**src/rtl/stream_parity.sv**
```systemverilog
// Single-stage parity generate/check register slice with a valid/ready handshake on both sides.
// Define STREAM_PARITY_ERR_CNT_EN to build the saturating mismatch counter; otherwise err_cnt is 0.
module stream_parity #(
    parameter int unsigned DATA_W = 8,
    parameter int unsigned ODD    = 0,
    parameter int unsigned CNT_W  = 16
) (
    input  logic              clk,
    input  logic              rst,
    input  logic [DATA_W-1:0] s_data,
    input  logic              s_par,
    input  logic              s_chk,
    input  logic              s_valid,
    output logic              s_ready,
    output logic [DATA_W-1:0] m_data,
    output logic              m_par,
    output logic              m_err,
    output logic              m_valid,
    input  logic              m_ready,
    input  logic              cnt_clr,
    output logic [CNT_W-1:0]  err_cnt
);

    localparam logic OddBit = (ODD != 0);

    typedef enum logic {
        StEmpty,
        StFull
    } state_t;

    state_t            state_q, state_d;
    logic [DATA_W-1:0] data_q, data_d;
    logic              par_q, par_d;
    logic              err_q, err_d;

    logic par_calc;
    logic mismatch;
    logic accept;

    always_comb begin
        par_calc = (^s_data) ^ OddBit;
        mismatch = s_chk & (par_calc != s_par);
        // Ready only looks at the output side so upstream never sees a valid->ready loop.
        s_ready  = (state_q == StEmpty) | m_ready;
        accept   = s_valid & s_ready;
    end

    always_comb begin
        state_d = state_q;
        data_d  = data_q;
        par_d   = par_q;
        err_d   = err_q;

        unique case (state_q)
            StEmpty: begin
                if (accept) begin
                    state_d = StFull;
                end
            end
            StFull: begin
                if (accept) begin
                    state_d = StFull;
                end else if (m_ready) begin
                    state_d = StEmpty;
                end
            end
            default: state_d = StEmpty;
        endcase

        if (accept) begin
            data_d = s_data;
            par_d  = par_calc;
            err_d  = mismatch;
        end
    end

    always_ff @(posedge clk) begin
        if (rst) begin
            state_q <= StEmpty;
            data_q  <= '0;
            par_q   <= 1'b0;
            err_q   <= 1'b0;
        end else begin
            state_q <= state_d;
            data_q  <= data_d;
            par_q   <= par_d;
            err_q   <= err_d;
        end
    end

    always_comb begin
        m_valid = (state_q == StFull);
        m_data  = data_q;
        m_par   = par_q;
        m_err   = err_q;
    end

`ifdef STREAM_PARITY_ERR_CNT_EN
    localparam logic [CNT_W-1:0] CntMax = {CNT_W{1'b1}};

    logic [CNT_W-1:0] cnt_q, cnt_d;

    // Clear wins over a same-cycle increment; the count stops at all-ones.
    always_comb begin
        cnt_d = cnt_q;
        if (cnt_clr) begin
            cnt_d = '0;
        end else if (accept && mismatch && (cnt_q != CntMax)) begin
            cnt_d = cnt_q + 1'b1;
        end
    end

    always_ff @(posedge clk) begin
        if (rst) begin
            cnt_q <= '0;
        end else begin
            cnt_q <= cnt_d;
        end
    end

    assign err_cnt = cnt_q;
`else
    logic unused_cnt_clr;
    assign unused_cnt_clr = cnt_clr;
    assign err_cnt        = '0;
`endif

endmodule

```
**config.mk**
```make
export PLATFORM = ihp-sg13g2
export DESIGN_NAME = stream_parity
export DESIGN_NICKNAME = d
export VERILOG_FILES = /design/src/rtl/stream_parity.sv
export SDC_FILE = /design/constraint.sdc
export NUM_CORES = 1
export LEC_CHECK = 0
export BUFFER_PORTS_ARGS = -buffer_cell sg13g2_buf_2
export CAP_MARGIN = 30
export CORE_AREA = 20 20 83 86
export CTS_CLUSTER_SIZE = 6
export DETAILED_ROUTE_END_ITERATION = 8
export DIE_AREA = 0 0 103 106
export GPL_TIMING_DRIVEN = 1
export PLACE_DENSITY = 0.61
export SETUP_SLACK_MARGIN = 0.15
export SYNTH_ARGS = -nofsm -noshare
export SYNTH_HDL_FRONTEND = slang
export SYNTH_SLANG_ARGS = --single-unit
```
**constraint.sdc**
```tcl
create_clock -name clk -period 1.6 [get_ports clk]
set_input_delay 0.16 -clock clk [delete_from_list [all_inputs] [get_ports clk]]
set_output_delay 0.16 -clock clk [all_outputs]
set_load 0.02 [all_outputs]
```
==> summary.txt, run 1 <==
Synth Flop Type = dfrbpq_1
number of library cell types mapped by synthesis = 19
# rows = 16
hold_buf cts = 0
via count of the first global-routing pass = 562
hpwl dp = 2.21 mm
R2R Setup Slk = 0.70 ns
PostCTS Resize Cnt = 0
WL Metal4 = 0 um
Post-Syn Area = 1130 um^2
IO Pins = 43
CTS Sinks = 11
number of synthesized register bits = 11
P_sw = 130 uW
Layout Nets = 133
Clock Latency Late Sink = 0.17 ns
Clk pwr share = 0.159
Worst Min Path Start = rst
Worst VDD drop = 6.52 mV
clk_skew = 0.00669 ns
Worst Path Arrival = 0.93 ns
fin crit share = 0.560
endpoints failing hold = 0
endpoints failing setup = 0
Max Freq = 1120 MHz
combinational group share of total power = 0.182
Hold Path Stages = 2
max-cap violation count = 0
fin. max-slew vios = 0
Mean Syn Cell Area = 14.4 um^2
Tightest Pin Transition = 0.129 ns
CTS tree = done
dpl cell area = 1420 um^2
fraction of layout cells with a size suffix above 1 = 0.256
drt total wl = 2.54 mm
crit-path cells = nand2b_1 -> and2_1 -> buf_1 -> nor2_1 -> nor3_1
dpl ws = 0.661 ns
Critical Path End Type = register
GRT Total Usage = 0.0328
Metal3 routed WL = 1.31 mm
Worst Path Max Fanout = 5
max-fanout violation count = 0
Core Footprint = 3770 um^2
Root Buffer = buf_2
WP data required = 1.63 ns
initial antenna violation count = 0
Slew headroom = 0.948
status = finished, final reports clean
Post-route DRC = 0
clk buf depth = 2
Reg-to-Reg End = m_par
synth warn = 1
setup_tns = 0 ns
Pre-antenna DRT Iters = 3
CTS HTree Levels = 1
Worst Setup Start Kind = register
Die Span Y = 106 um
postcts setup bufs = 0
setup ws final = 0.705 ns
Die W = 103 um
Metal2 wire length = 1.23 mm
most common cell after layout, fill and taps aside = buf_2
first-pass GRT wire length = 3.75 mm
max incr delay on CP = 0.19 ns
sequential share of the synthesized area = 0.478
routed vias = 498
Area Growth Syn to Fin = 29.3%
# Taps = 0
Power Internal = 473 uW
fin crit period = 0.895 ns
Post-Syn Instances = 78
Hold Crit Class = primary input to register
CTS Buf Count = 3
DR iter-0 viols = 11
ant diodes = 0
Worst R2R Start = m_valid
Leak = 0.148 uW
total global routing overflow = 0
R2R depth = 5
Crit-path slowest cell = dfrbpq_1
WHS Endpoint = m_valid
die footprint = 10,900 um^2
vias per inst = 4.26
clk slew on worst S/H paths = 0.07 ns
CP Class = register to register
most frequent cells in the layout = buf_2 (28), nand2_1 (16), tielo (16)
Post-DRT Antenna Nets = 0
Reg power frac = 0.658
PD cells = 414 nW/um^2
Placer Congestion = 0.528
fill cell count = 261
RSZ-0062 raised after global routing = false
CP bufs+invs = 1
switching share of power = 0.215
largest net degree at the start of global routing = 8
Initial Util = 0.299
port buffer count = 25
post-route cell area = 1460 um^2
WL/cell = 21.7 um
crit-path leading delay family = simple AND/OR/NAND/NOR gates
==> logic make-up after synthesis <==
kind of cell / synth area share
and+or+nand+nor: 0.187
buffers and inverters: 0.132
DFF: 0.478
AOI/OAI and AO/OA: 0.0837
xor gates and xnor gates: 0.0902
other: 0.0129
muxes: 0.0161
==> through the flow <==
stage / power (uW) / hold WS [ns] / util / std cells
3_3_place_gp: 512 / 0.286 / 0.377 / 113
2_1_floorplan: 482 / 0.263 / - / 103
4_1_cts: 607 / 0.158 / 0.386 / 117
3_5_place_dp: 513 / 0.292 / 0.377 / 113
6_report: 603 / 0.159 / 0.386 / 117
5_1_grt: 629 / 0.142 / 0.386 / 117
==> flip-flops by register name, summed over array words and instances (netlist names) <==
register,flops
m_valid,1
m_err,1
m_par,1
m_data,8
==> worst max-delay path by stage <==
stage / from / end / slack [ns] / cells after the start
after floorplan: m_valid / m_err / 0.70 / 5
after global placement: s_data[0] / m_err / 0.66 / 6
after detailed placement: s_data[1] / m_err / 0.66 / 6
after CTS: m_valid / m_par / 0.69 / 5
after global routing: m_valid / m_par / 0.61 / 5
final: m_valid / m_par / 0.70 / 5
==> synthesized netlist by cell type, types with 2 or more instances <==
cell / count / area [um^2]
a21oi_1: 9 / 81.6
buf_1: 17 / 123
dfrbpq_1: 11 / 539
inv_1: 3 / 16.3
nand2_1: 16 / 116
nand2_2: 2 / 21.8
nand4_1: 2 / 21.8
nor2_1: 2 / 14.5
xnor2_1: 6 / 87.1
==> final cells by class <==
cell class / count / area, um^2 / area share
inverter: 3 / 16.3 / 0.0112
clock inverter: 1 / 5.44 / 0.00374
multi-input combinational: 44 / 425 / 0.291
sequential: 11 / 539 / 0.370
clock buffer: 3 / 27.2 / 0.0187
timing repair buffer: 28 / 249 / 0.171
tie: 27 / 196 / 0.134
==> per-layer routing <==
metal,vias to the layer above,track usage
Metal1,294,-
Metal2,202,0.0736
Metal3,2,0.0596
Metal4,0,0
Metal5,-,0
==> power groups by stage <==
stage,sequential (uW),combinational [uW],clock (uW)
3_3_place_gp,403,109,0
3_5_place_dp,404,109,0
5_1_grt,397,121,111
4_1_cts,397,109,101
6_report,397,110,96.1
2_1_floorplan,414,68.5,0
(Power assumes the default switching activity.)
==> run 2, diff against run 1 <==
ABC_AREA = 1   (was default)
PLACE_DENSITY = 0.64   (was 0.61)
clock period = 0.8 ns   (was 1.6 ns; I/O delays follow)
==> run 2 against run 1 <==
Effect of this change: sequential cell count unchanged; clock power grew 100%; die area unchanged; area after synthesis is 3.2% higher; largest cell class unchanged.
==> summary.txt, run 2 <==
status = finished, final reports clean
Reg-to-Reg End = m_data[7]
routed vias = 556
Die Span Y = 106 um
switching share of power = 0.229
Placed Cells = 126
hold_buf cts = 0
number of library cell types mapped by synthesis = 14
Placer Congestion = 0.533
Critical Path End Type = register
largest net degree at the start of global routing = 9
CTS Buf Count = 3
P_sw = 289 uW
max-cap violation count = 0
Root Buffer = buf_2
setup_tns = 0 ns
max FFs per register = 8
Leak = 0.139 uW
vias per inst = 4.15
total global routing overflow = 0
Synth top area share = 0.463
Slew headroom = 0.941
R2R Setup Slk = 0.06 ns
Yosys top cell by area = dfrbpq_1
Critical Path End = m_data[7]
fin crit period = 0.737 ns
die footprint = 10,900 um^2
clk buf depth = 2
count leader, synth = buf_1
port buffer count = 25
Reg power frac = 0.632
Worst Path Arrival = 0.78 ns
RSZ-0062 raised after global routing = true
fin. max-slew vios = 0
clk_skew = 0.00118 ns
CTS tree = done
via count of the first global-routing pass = 588
CP Class = register to register
PD cells = 777 nW/um^2
Pre-antenna DRT Iters = 4
drt total wl = 2.59 mm
R2R depth = 5
number of synthesized register bits = 11
Worst Path Max Fanout = 8
synth warn = 1
combinational group share of total power = 0.212
Synth Flop Type = dfrbpq_1
# rows = 16
Power Internal = 975 uW
first-pass GRT wire length = 3.84 mm
fraction of layout cells with a size suffix above 1 = 0.269
Area Growth Syn to Fin = 39.9%
CTS Sinks = 11
Post-DRT Antenna Nets = 0
GRT Total Usage = 0.0347
synth top area cells = dfrbpq_1 (46%), buf_1 (10%), a21oi_1 (8.6%)
endpoints failing hold = 0
Layout Cells excl Fill = 134
most frequent cells in the layout = buf_2 (29), tielo (16), inv_1 (13)
initial antenna violation count = 0
Worst Setup Start Kind = register
Post-Syn Area = 1160 um^2
CTS HTree Levels = 1
Die W = 103 um
Layout Nets = 150
Core Footprint = 3770 um^2
DR iter-0 viols = 36
Commonest cells post-synth = buf_1 (16), inv_1 (13), a21oi_1 (11), dfrbpq_1 (11), o21ai_1 (10)
Clk pwr share = 0.156
Tightest Pin Transition = 0.148 ns
endpoints failing setup = 0
worst setup path start = m_valid
Mean Syn Cell Area = 13.8 um^2
Initial Util = 0.308
fin crit share = 0.921
clk slew on worst S/H paths = 0.07 ns
WL/cell = 19.4 um
Max Freq = 1360 MHz
max-fanout violation count = 0
ant diodes = 0
area of the multi-input gates = 414 um^2
Worst VDD drop = 2.68 mV
Hold Crit Class = primary input to register
dpl cell area = 1520 um^2
# Taps = 0
WP data required = 0.85 ns
Post-Syn Instances = 84
hpwl dp = 2.24 mm
sequential share of the synthesized area = 0.463
IO Pins = 43
Reg area = 541 um^2
post-route cell area = 1630 um^2
most common cell after layout, fill and taps aside = buf_2
fill cell count = 250
Clock Latency Late Sink = 0.17 ns
Post-route DRC = 0
Worst R2R Start = m_valid
[run 2: cell types whose count changed after synthesis, sizes merged, moves of 2 or more]
cell | previous run | this run
nor2 | 2 | 0
o21ai | 0 | 10
inv | 3 | 13
xor2 | 1 | 4
a21oi | 9 | 11
nand2 | 18 | 8
nand4 | 2 | 0
[run 2: cell type report]
cell class	count	share of cell area
clock buffer	3	0.0167
clock inverter	1	0.00334
inverter	13	0.0446
multi-input combinational	41	0.254
sequential	11	0.332
tie	27	0.120
timing repair buffer	38	0.229
[run 2: timing repair]
item / in CTS / in global routing
hold endpoints to repair: 0 / 0
gates cloned: 0 / 0
setup buffers: 4 / 0
resized for setup: 4 / 3
setup endpoints to repair: 11 / 11
pin swaps: 3 / 2
[run 2: layer usage]
| layer | global-route usage | wire length (um) | vias up |
|---|---|---|---|
| Metal4 | 0 | 19 | 0 |
| Metal2 | 0.0938 | 1400 | 224 |
| Metal5 | 0 | 0 | - |
| Metal1 | - | - | 326 |
| Metal3 | 0.0513 | 1170 | 6 |
[run 2: per-stage QoR]
step | hold slack [ns] | worst slack (ns) | utilization | power (uW)
5_1_grt | 0.00452 | 0.0101 | 0.431 | 1330
2_1_floorplan | 0.133 | -0.0426 | - | 986
3_5_place_dp | 0.205 | -0.0476 | 0.402 | 1060
3_3_place_gp | 0.202 | -0.0128 | 0.402 | 1050
6_report | 0.0217 | 0.0634 | 0.431 | 1260
4_1_cts | 0.0138 | 0.0674 | 0.426 | 1270
[run 2: worst max-delay path: stages, from the launching register on]
cell and delay, ns:
dfrbpq_2 0.20, nand2b_1 0.06, nand2_2 0.11, buf_8 0.12, buf_8 0.07, a21oi_1 0.06
[run 2: power groups by stage]
stage | clock, uW | sequential, uW | combinational, uW
3_5_place_dp | 0 | 813 | 246
2_1_floorplan | 0 | 835 | 151
5_1_grt | 230 | 799 | 299
4_1_cts | 211 | 798 | 262
6_report | 197 | 798 | 269
3_3_place_gp | 0 | 812 | 241
[run 2: kinds of logic (layout without fill, tap and decap cells)]
group	Yosys count	count (layout)	share of synthesized area
flip-flops	11	11	0.463
XOR/XNOR	9	9	0.112
AND/OR/NAND/NOR	11	11	0.0796
AO/OA/AOI/OAI	21	21	0.164
other	2	27	0.0125
buffers and inverters	30	55	0.168
[run 2: worst min-delay path by stage]
stage / depth (start not counted) / to / slack, ns / start
2_1_floorplan: 1 / m_valid / 0.13 / rst
3_3_place_gp: 2 / m_valid / 0.20 / rst
3_5_place_dp: 2 / m_valid / 0.21 / rst
4_1_cts: 2 / m_valid / 0.01 / rst
5_1_grt: 2 / m_valid / 0.005 / rst
6_report: 2 / m_valid / 0.02 / rst
